## config.mk

```make
export PLATFORM = asap7
export DESIGN_NAME = mux4_rr_arbiter
export DESIGN_NICKNAME = d
export VERILOG_FILES = /design/src/rtl/mux_arb_pkg.sv /design/src/rtl/mux4_1.sv /design/src/rtl/mux4_rr_arbiter.sv
export SDC_FILE = /design/constraint.sdc
export NUM_CORES = 1
export LEC_CHECK = 0
export BUFFER_PORTS_ARGS = -buffer_cell BUFx4_ASAP7_75t_R
export CORE_MARGIN = 2.5
export CORE_UTILIZATION = 52
export CORNER = BC
export DETAILED_ROUTE_END_ITERATION = 7
export GPL_ROUTABILITY_DRIVEN = 0
export PLACE_DENSITY_LB_ADDON = 0.2
export SYNTH_ARGS = -nofsm -noshare
export SYNTH_HDL_FRONTEND = slang
export SYNTH_SLANG_ARGS = --single-unit
```

## constraint.sdc

```tcl
# times in ps, capacitances in fF
create_clock -name clk -period 265 [get_ports clk]
set_input_delay 26.5 -clock clk [delete_from_list [all_inputs] [get_ports clk]]
set_output_delay 26.5 -clock clk [all_outputs]
set_load 1 [all_outputs]
```

## src/rtl/mux_arb_pkg.sv

```systemverilog
// Shared types and helpers for the round-robin select arbiter in front of mux4_1.
package mux_arb_pkg;

  localparam int unsigned NUM_REQ = 4;
  localparam int unsigned SEL_W   = 2;

  typedef enum logic {
    IDLE,
    GRANT
  } arb_state_t;

  // First set bit of req scanning circularly from ptr; returns ptr when req is empty,
  // so callers must qualify the result with |req.
  function automatic logic [SEL_W-1:0] rr_pick(input logic [NUM_REQ-1:0] req,
                                               input logic [SEL_W-1:0]   ptr);
    logic [SEL_W-1:0] idx;
    logic             found;
    rr_pick = ptr;
    found   = 1'b0;
    for (int i = 0; i < NUM_REQ; i++) begin
      idx = ptr + SEL_W'(i);
      if (!found && req[idx]) begin
        rr_pick = idx;
        found   = 1'b1;
      end
    end
  endfunction

  function automatic logic [NUM_REQ-1:0] idx2onehot(input logic [SEL_W-1:0] idx);
    return NUM_REQ'(1) << idx;
  endfunction

endpackage

```

## src/rtl/mux4_1.sv

```systemverilog
// Single-bit 4:1 mux datapath; select is {s1,s0}.
module mux4_1 (
  input  logic i0,
  input  logic i1,
  input  logic i2,
  input  logic i3,
  input  logic s1,
  input  logic s0,
  output logic y
);

  always_comb begin
    y = i0;
    case ({s1, s0})
      2'd0:    y = i0;
      2'd1:    y = i1;
      2'd2:    y = i2;
      default: y = i3;
    endcase
  end

endmodule

```

## src/rtl/mux4_rr_arbiter.sv

```systemverilog
// Round-robin arbiter owning the mux4_1 select lines; bounds each ownership to MAX_HOLD
// cycles while others wait and gates the muxed data bit with busy.
//
//   state | meaning
//   ------+-------------------------------------------------------------
//   IDLE  | no owner; gnt/sel/busy are zero, waiting for any req
//   GRANT | sel holds the owner index; hold_cnt counts its grant cycles
module mux4_rr_arbiter
  import mux_arb_pkg::*;
#(
  parameter int unsigned MAX_HOLD = 4
) (
  input  logic               clk,
  input  logic               rst_n,
  input  logic [NUM_REQ-1:0] req,
  input  logic [NUM_REQ-1:0] din,
  output logic [NUM_REQ-1:0] gnt,
  output logic [SEL_W-1:0]   sel,
  output logic               busy,
  output logic               dout
);

  localparam logic [3:0] HOLD_MAX = 4'(MAX_HOLD);

  arb_state_t         state, state_nxt;
  logic [SEL_W-1:0]   ptr, ptr_nxt;
  logic [3:0]         hold_cnt, hold_nxt;
  logic [NUM_REQ-1:0] gnt_nxt;
  logic [SEL_W-1:0]   sel_nxt;
  logic               busy_nxt;

  logic [NUM_REQ-1:0] others;
  logic               others_any;
  logic               owner_req;
  logic               hold_at_max;
  logic [SEL_W-1:0]   ptr_rot;
  logic [SEL_W-1:0]   idle_pick;
  logic [SEL_W-1:0]   rot_pick;
  logic               mux_y;

  // sel doubles as the owner index, so gnt and sel can never disagree.
  assign others      = req & ~gnt;
  assign others_any  = |others;
  assign owner_req   = req[sel];
  assign hold_at_max = (hold_cnt >= HOLD_MAX);
  assign ptr_rot     = sel + SEL_W'(1);
  assign idle_pick   = rr_pick(req, ptr);
  assign rot_pick    = rr_pick(others, ptr_rot);

  always_ff @(posedge clk or negedge rst_n) begin
    if (!rst_n) begin
      state    <= IDLE;
      ptr      <= '0;
      hold_cnt <= '0;
      gnt      <= '0;
      sel      <= '0;
      busy     <= 1'b0;
    end else begin
      state    <= state_nxt;
      ptr      <= ptr_nxt;
      hold_cnt <= hold_nxt;
      gnt      <= gnt_nxt;
      sel      <= sel_nxt;
      busy     <= busy_nxt;
    end
  end

  always_comb begin
    state_nxt = state;
    ptr_nxt   = ptr;
    hold_nxt  = hold_cnt;
    gnt_nxt   = gnt;
    sel_nxt   = sel;
    busy_nxt  = busy;
    case (state)
      IDLE: begin
        if (|req) begin
          state_nxt = GRANT;
          sel_nxt   = idle_pick;
          gnt_nxt   = idx2onehot(idle_pick);
          busy_nxt  = 1'b1;
          hold_nxt  = 4'd1;
        end
      end
      GRANT: begin
        if (!owner_req) begin
          ptr_nxt = ptr_rot;
          if (others_any) begin
            sel_nxt  = rot_pick;
            gnt_nxt  = idx2onehot(rot_pick);
            hold_nxt = 4'd1;
          end else begin
            state_nxt = IDLE;
            sel_nxt   = '0;
            gnt_nxt   = '0;
            busy_nxt  = 1'b0;
            hold_nxt  = '0;
          end
        end else if (hold_at_max && others_any) begin
          ptr_nxt  = ptr_rot;
          sel_nxt  = rot_pick;
          gnt_nxt  = idx2onehot(rot_pick);
          hold_nxt = 4'd1;
        end else if (!hold_at_max) begin
          // A lone owner keeps the grant; the count just parks at HOLD_MAX.
          hold_nxt = hold_cnt + 4'd1;
        end
      end
      default: begin
        state_nxt = IDLE;
        sel_nxt   = '0;
        gnt_nxt   = '0;
        busy_nxt  = 1'b0;
        hold_nxt  = '0;
      end
    endcase
  end

  mux4_1 u_mux (
    .i0 (din[0]),
    .i1 (din[1]),
    .i2 (din[2]),
    .i3 (din[3]),
    .s1 (sel[1]),
    .s0 (sel[0]),
    .y  (mux_y)
  );

  assign dout = busy & mux_y;

endmodule

```

==> results of run 1 <==
how the worst max path moves through the flow:
stage            from           to  slack, ps  cells past startpoint
2_1_floorplan  gnt[3]       sel[1]         64                      6
6_report       sel[1]         dout         38                      4
3_5_place_dp   sel[1]  hold_cnt[0]         41                      6
5_1_grt        sel[1]         dout         30                      4
4_1_cts        sel[1]         dout         37                      4
3_3_place_gp   sel[1]  hold_cnt[0]         44                      6
layout make-up:
| type | count | area, sq um | share of cell area |
|---|---|---|---|
| repair buffers | 21 | 2.070 | 0.1040 |
| well taps | 40 | 1.166 | 0.05861 |
| tie cells | 14 | 0.6124 | 0.03077 |
| clock buffers | 4 | 0.3937 | 0.01978 |
| flip-flops and latches | 14 | 5.307 | 0.2667 |
| multi-input cells | 88 | 9.667 | 0.4857 |
| inverters | 15 | 0.6853 | 0.03443 |
metal layers:
metal	wire [um]	vias to the layer above	global-route usage
M1	-	491	-
M7	0	-	0
M5	9	0	0.01263
M2	136	681	0.08856
M4	39	8	0.01999
M6	0	0	0
M3	175	69	0.07528
sequential cells by signal (all words and copies together), names as in the netlist:
signal and cells:
busy 1, gnt 4, hold_cnt 4, ptr 2
sel 2, state 1
cell usage after synthesis (3+ instances only):
cell         count  area share
OAI21x1          3       0.021
OA211x2          6       0.042
AOI21x1          6       0.042
AO32x1           4       0.028
AND2x2           8       0.042
NAND2x1         10       0.052
OA21x2           7       0.043
AO21x1          11       0.058
BUFx6f           3       0.026
DFFASRHQNx1     14        0.32
NOR2x1           8       0.042
BUFx2            3       0.013
AND3x1           3       0.016
AOI22x1          4       0.035
OR3x1            4       0.021
INVx1           14       0.037
through the flow:
step                      power [mW]  cell area, sq um  cells  utilization
final                         0.7217             19.90    196       0.6563
after global routing          0.7519             19.90    196       0.6563
after CTS                     0.7237             19.90    196       0.6563
after detailed placement      0.6643             19.44    191       0.6409
after global placement        0.6589             19.44    191       0.6409
after floorplan               0.5935             17.23    140            -
report_power, final:
| part | internal [mW] | total, mW | leakage, nW | switching (mW) |
|---|---|---|---|---|
| clock network | 0.0322 | 0.0587 | 0.283 | 0.0266 |
| logic | 0.245 | 0.493 | 7.82 | 0.247 |
| registers | 0.129 | 0.170 | 1.60 | 0.0412 |
kinds of logic (layout without fill, tap and decap cells):
group           Yosys count  in the layout  share of synthesized area
buf+inv                  24             40                    0.09886
compound gates           52             52                     0.3867
simple gates             35             35                     0.1837
flops                    14             14                     0.3185
other cells               1             14                   0.002625
xor+xnor                  1              1                   0.009624
worst register-to-register path, delay by kind of cell, from the launching register on:
kind             cells  stage delay [ps]
AO/OA/AOI/OAI        5              127
flip-flops           1               69
AND/OR/NAND/NOR      1               20
repair_timing:
item	in CTS	in global routing
setup buffers	0	0
endpoints found under the hold margin	14	0
hold buffers	1	0
==> flow_metrics.env, run 1 <==
export IMPL_portBuffers=17
export IMPL_vias=1249
export IMPL_clk_latency_ps=32
export IMPL_ir_worst_vdd_uv=18150
export IMPL_post_cts_resized=0
export IMPL_grt_overflow=0
export IMPL_crit_type="reg -> out"
export IMPL_ant_nets=0
export IMPL_grt_pass1_vias=1137
export IMPL_ys_warn_count=1
export IMPL_cp_end_kind="primary output"
export IMPL_r2r_cells=6
export IMPL_wl_um=360
export IMPL_cp_required_ps=239
export IMPL_area_delta_synth_final_pct=19.42
export IMPL_avgRoutedWirePerCell_um=1.837
export IMPL_p_per_area_nw_per_um2=36260
export IMPL_avgSynthCellArea_sq_um=0.1312
export IMPL_maxSlewHeadroom=0.7949
export IMPL_grt_util_all_layers=0.04020
export IMPL_cts_tree="built"
export IMPL_worst_slew_pin_slew_ps=65.62
export IMPL_reg2reg_slack_ps=39
export IMPL_final_common_cell="BUFx4"
export IMPL_cap_violations=0
export IMPL_ys_flop_type="DFFASRHQNx1"
export IMPL_clkSlewWorstSetupHoldPaths_ps=19
export IMPL_chipWidth_um=10.66
export IMPL_synth_seq_area_share=0.3185
export IMPL_r2r_end="hold_cnt[0]"
export IMPL_drt_iter0_markers=36
export IMPL_io_pin_count=18
export IMPL_r2r_start="sel[1]"
export IMPL_synth_seq_cells=14
export IMPL_fp_row_count=20
export IMPL_initial_core_util=0.5495
export IMPL_nNetsFinal=167
export IMPL_htree_levels=1
export IMPL_tns_ps=0
export IMPL_leakage_nw=9.702
export IMPL_setup_viol=0
export IMPL_hold_class="in -> async"
export IMPL_finalCritPeriodShare=0.8553
export IMPL_path_cells="INVx1 > OR3x1 > OA211x2 > BUFx4"
export IMPL_clock_skew_ps=2.147
export IMPL_min_period_ps=226.7
export IMPL_crit_family="flip-flops"
export IMPL_synthesis_area_sq_um=16.67
export IMPL_max_freq_ghz=4.412
export IMPL_final_cell_mix="BUFx4, INVx1, DFFASRHQNx1, TIEHIx1, AO21x1"
export IMPL_finalMaxSlewViolations=0
export IMPL_fillCellCount=164
export IMPL_clkSinkCount=14
export IMPL_firstDrtPassIters=2
export IMPL_crit_path_start_kind="flop"
export IMPL_die_area_sq_um=113.7
export IMPL_cts_root_buf="BUFx2"
export IMPL_whs_ps=5.218
export IMPL_synthArstFlopShare=1.000
export IMPL_core_area_sq_um=30.33
export IMPL_grt_max_degree=15
export IMPL_finalHoldViolations=0
export IMPL_routed_via_density=6.372
export IMPL_status="completed"
export IMPL_cp_slowest_cell="DFFASRHQNx1"
export IMPL_crit_buf_inv=2
export IMPL_setup_ws_ps=38.35
export IMPL_cpPeakStageDelay_ps=69
export IMPL_dieHeight_um=10.66
export IMPL_clk_path_buf_depth=2
export IMPL_cts_inserted_buffers=3
export IMPL_hpwlAfterDp_um=293.7
export IMPL_synth_cell_type_count=30
export IMPL_antenna_cells=0
export IMPL_path_max_fanout=10
export IMPL_cp_data_arrival_time_ps=200
export IMPL_synthCells=127
export IMPL_dpl_worst_slack_ps=40.81
export IMPL_rsz0062_at_grt="no"
export IMPL_grt_pass1_wl_um=576
export IMPL_remaining_drc_errors=0
export IMPL_drive_gt1_frac=0.3654
(Power assumes the default switching activity.)
==> run 2: changes to the inputs <==
--- a/config.mk
+++ b/config.mk
@@ -11,6 +11,7 @@
 export CORNER = BC
 export DETAILED_ROUTE_END_ITERATION = 7
 export GPL_ROUTABILITY_DRIVEN = 0
+export GPL_TIMING_DRIVEN = 0
 export PLACE_DENSITY_LB_ADDON = 0.2
 export SYNTH_ARGS = -nofsm -noshare
 export SYNTH_HDL_FRONTEND = slang
==> flow_metrics.env, run 2 (synthesized netlist as in run 1, its figures left out) <==
export IMPL_finalHoldViolations=0
export IMPL_drive_gt1_frac=0.3813
export IMPL_cp_required_ps=285
export IMPL_max_freq_ghz=4.548
export IMPL_layout_cells_non_filler=200
export IMPL_whs_ps=5.207
export IMPL_setup_ws_ps=45.11
export IMPL_initial_core_util=0.5495
export IMPL_crit_type="reg -> reg"
export IMPL_final_common_cell="BUFx4"
export IMPL_largest_registers="gnt (4), hold_cnt (4)"
export IMPL_tns_ps=0
export IMPL_grt_util_all_layers=0.03756
export IMPL_grtUsagem2=0.08110
export IMPL_p_per_area_nw_per_um2=36120
export IMPL_nNetsFinal=171
export IMPL_rsz0062_at_grt="no"
export IMPL_fin_util=0.6726
export IMPL_ir_worst_vdd_uv=16690
export IMPL_remaining_drc_errors=0
export IMPL_cts_root_buf="BUFx2"
export IMPL_clk_path_buf_depth=2
export IMPL_finalMaxSlewViolations=0
export IMPL_maxSlewHeadroom=0.8416
export IMPL_m3_usage=0.07339
export IMPL_grt_max_degree=15
export IMPL_grt_overflow=0
export IMPL_firstDrtPassIters=4
export IMPL_final_cell_mix="BUFx4, INVx1, DFFASRHQNx1, TIEHIx1, AO21x1"
export IMPL_cp_end_kind="flop"
export IMPL_cts_inserted_buffers=3
export IMPL_grt_pass1_vias=1190
export IMPL_area_delta_synth_final_pct=22.40
export IMPL_path_max_fanout=9
export IMPL_finalCritPeriodShare=0.8298
export IMPL_core_area_sq_um=30.33
export IMPL_worst_slew_pin_slew_ps=50.68
export IMPL_power_mw=0.7368
export IMPL_antenna_cells=0
export IMPL_cap_violations=0
export IMPL_clk_latency_ps=32
export IMPL_wl_um=345
export IMPL_use_m4=0.01892
export IMPL_fp_row_count=20
export IMPL_avgRoutedWirePerCell_um=1.725
export IMPL_drt_iter0_markers=36
export IMPL_dpl_worst_slack_ps=47.95
export IMPL_cp_data_arrival_time_ps=240
export IMPL_chipWidth_um=10.66
export IMPL_ant_nets=0
export IMPL_place_inst=195
export IMPL_setup_viol=0
export IMPL_routed_via_density=6.285
export IMPL_clkSlewWorstSetupHoldPaths_ps=20
export IMPL_cts_tree="built"
export IMPL_dpl_instance_area_sq_um=19.93
export IMPL_finalInstanceArea_sq_um=20.40
export IMPL_vias=1257
export IMPL_htree_levels=1
export IMPL_cts_setup_buffers=0
export IMPL_leakage_nw=10.06
export IMPL_status="completed"
export IMPL_min_period_ps=219.9
export IMPL_clock_skew_ps=2.287
export IMPL_grt_pass1_wl_um=551
export IMPL_hold_class="in -> async"
export IMPL_io_pin_count=18
export IMPL_busiest_layer="M2"
export IMPL_portBuffers=15
export IMPL_crit_path_start_kind="flop"
export IMPL_hpwlAfterDp_um=278.2
export IMPL_dieHeight_um=10.66
export IMPL_clkSinkCount=14
export IMPL_die_area_sq_um=113.7
run 2: cell types whose count changed in the layout (fill, tap and decap cells not counted), sizes merged:
cell / previous run / this run
BUF: 25 / 29
run 2: report_power, final:
part	total [mW]	internal (mW)	switching (mW)
sequential	0.162	0.129	0.0326
clock	0.0603	0.0322	0.0281
combinational	0.515	0.260	0.255
run 2: routing by layer:
layer | up-vias | wire (um)
M1 | 499 | -
M2 | 681 | 122
M3 | 67 | 170
M4 | 10 | 44
M5 | 0 | 8
M6 | 0 | 0
M7 | - | 0
run 2: layout make-up:
class                      count  area, sq um
tie                           14       0.6124
clock buffer                   4       0.3937
fill                         180        9.929
buffer                         9       0.9623
tap                           40        1.166
inverter                      15       0.6853
sequential                    14        5.307
multi-input combinational     88        9.667
timing repair buffer          16        1.604
run 2: final timing paths:
check                       startpoint          end  slack, ps  cells past startpoint
setup / recovery                gnt[3]       sel[1]         45                      6
hold / removal                   rst_n  hold_cnt[1]          5                      2
setup reg to reg                gnt[3]       sel[1]         45                      6
hold reg to reg            hold_cnt[2]  hold_cnt[2]         44                      1
max in group asynchronous        rst_n       ptr[1]        247                      2
min in group clk                req[0]         busy         41                      5
run 2: worst max-delay path: stages (launching register included):
cell and delay [ps]:
DFFASRHQNx1 62, AO22x2 31, OA21x2 19, OA31x2 24, AOI21x1 30, AO221x1 24, OA21x2 16
run 2: repair_timing:
item | 4_1_cts | 5_1_grt
hold endpoints to repair | 14 | 0
gates resized for setup | 0 | 0
hold buffers | 1 | 0
==> run 3: changes to the inputs <==
==> constraint.sdc (replaced) <==
# times in ps, capacitances in fF
create_clock -name clk -period 210 [get_ports clk]
set_input_delay 21 -clock clk [delete_from_list [all_inputs] [get_ports clk]]
set_output_delay 21 -clock clk [all_outputs]
set_load 1 [all_outputs]
==> flow_metrics.env, run 3 (synthesized netlist as in run 1, its figures left out) <==
export IMPL_drt_iter0_markers=53
export IMPL_setup_viol=0
export IMPL_finalCritPeriodShare=0.9555
export IMPL_worst_slew_pin_slew_ps=41.57
export IMPL_initial_core_util=0.5495
export IMPL_cap_violations=0
export IMPL_firstDrtPassIters=4
export IMPL_antenna_cells=0
export IMPL_portBuffers=15
export IMPL_area_delta_synth_final_pct=24.58
export IMPL_fin_util=0.6846
export IMPL_drive_gt1_frac=0.3963
export IMPL_cts_inserted_buffers=3
export IMPL_core_area_sq_um=30.33
export IMPL_power_mw=0.9583
export IMPL_final_cell_mix="BUFx4, INVx1, DFFASRHQNx1, TIEHIx1, AO21x1"
export IMPL_clkSinkCount=14
export IMPL_cp_end_kind="primary output"
export IMPL_clk_latency_ps=32
export IMPL_path_max_fanout=10
export IMPL_cp_required_ps=189
export IMPL_final_common_cell="BUFx4"
export IMPL_crit_path_start_kind="flop"
export IMPL_crit_type="reg -> out"
export IMPL_cp_data_arrival_time_ps=180
export IMPL_ir_worst_vdd_uv=21450
export IMPL_grt_pass1_vias=1185
export IMPL_finalMaxSlewViolations=0
export IMPL_clkSlewWorstSetupHoldPaths_ps=20
export IMPL_layout_cells_non_filler=204
export IMPL_wl_um=349
export IMPL_rsz0062_at_grt="no"
export IMPL_grt_pass1_wl_um=554
export IMPL_clock_skew_ps=1.994
export IMPL_grt_overflow=0
export IMPL_place_inst=195
export IMPL_cts_root_buf="BUFx2"
export IMPL_hpwlAfterDp_um=278.2
export IMPL_grt_max_degree=15
export IMPL_die_area_sq_um=113.7
export IMPL_vias=1289
export IMPL_wl_m3_um=171
export IMPL_htree_levels=1
export IMPL_whs_ps=11.07
export IMPL_routed_via_density=6.319
export IMPL_largest_registers="gnt (4), hold_cnt (4)"
export IMPL_fp_row_count=20
export IMPL_p_per_area_nw_per_um2=46160
export IMPL_finalHoldViolations=0
export IMPL_maxSlewHeadroom=0.8701
export IMPL_status="completed"
export IMPL_tns_ps=0
export IMPL_wl_m2_um=122
export IMPL_hold_class="in -> async"
export IMPL_ant_nets=0
export IMPL_min_period_ps=200.7
export IMPL_dieHeight_um=10.66
export IMPL_m4_length_um=47
export IMPL_nNetsFinal=175
export IMPL_io_pin_count=18
export IMPL_clk_path_buf_depth=2
export IMPL_max_freq_ghz=4.983
export IMPL_chipWidth_um=10.66
export IMPL_grt_util_all_layers=0.03787
export IMPL_remaining_drc_errors=0
export IMPL_cts_tree="built"
export IMPL_avgRoutedWirePerCell_um=1.711
export IMPL_leakage_nw=10.35
[run 3: cell count changes in the layout (fill, tap and decap cells not counted)]
cell,change
BUFx2,+1
BUFx3,+2
BUFx4f,+1
[run 3: cell type report]
cell class | instances | area, sq um
multi-input cells | 88 | 9.667
fillers | 181 | 9.564
flip-flops and latches | 14 | 5.307
repair buffers | 20 | 1.939
well taps | 40 | 1.166
plain buffers | 9 | 0.9914
inverters | 15 | 0.6853
tie cells | 14 | 0.6124
clock buffers | 4 | 0.3937
[run 3: path summary, 6_finish.rpt]
check / end / cells after the start / slack (ps) / from
min: hold_cnt[1] / 3 / 11 / rst_n
max in group asynchronous: ptr[1] / 3 / 186 / rst_n
max reg2reg: sel[1] / 6 / 10 / sel[0]
max: dout / 5 / 9 / sel[1]
min reg2reg: hold_cnt[2] / 1 / 44 / hold_cnt[2]
min in group clk: busy / 5 / 35 / req[0]
[run 3: power breakdown]
| group | switching [mW] | leakage (nW) | internal (mW) |
|---|---|---|---|
| Sequential | 0.0375 | 1.60 | 0.163 |
| Clock | 0.0360 | 0.283 | 0.0407 |
| Combinational | 0.331 | 8.47 | 0.350 |
| Total | 0.405 | 10.4 | 0.554 |
[run 3: timing repair]
item,in CTS,in global routing
gates resized for setup,0,1
setup buffers,2,1
hold buffers,1,1
endpoints found under the setup margin,6,3
hold endpoints to repair,14,1
pin swaps,0,1
[run 3: layer usage]
layer,global-route usage,up-vias,share of wire
M2,0.08266,696,0.35
M1,-,507,-
M7,0,-,0
M3,0.07339,76,0.49
M4,0.01892,10,0.13
M6,0,0,0
M5,0.009383,0,0.023
[run 3: stage by stage]
step | setup slack (ps) | area, sq um
final | 9.335 | 20.76
after global routing | 3.812 | 20.76
after CTS | 2.217 | 20.57
after detailed placement | -7.048 | 19.93
after global placement | -5.359 | 19.93
after floorplan | 8.729 | 17.23
[run 3: worst max-delay path, cell delays in order, from the launching register on]
cell,delay [ps]
DFFASRHQNx1,45
BUFx6f,18
INVx1,16
OR3x1,23
OA211x2,26
BUFx4,19
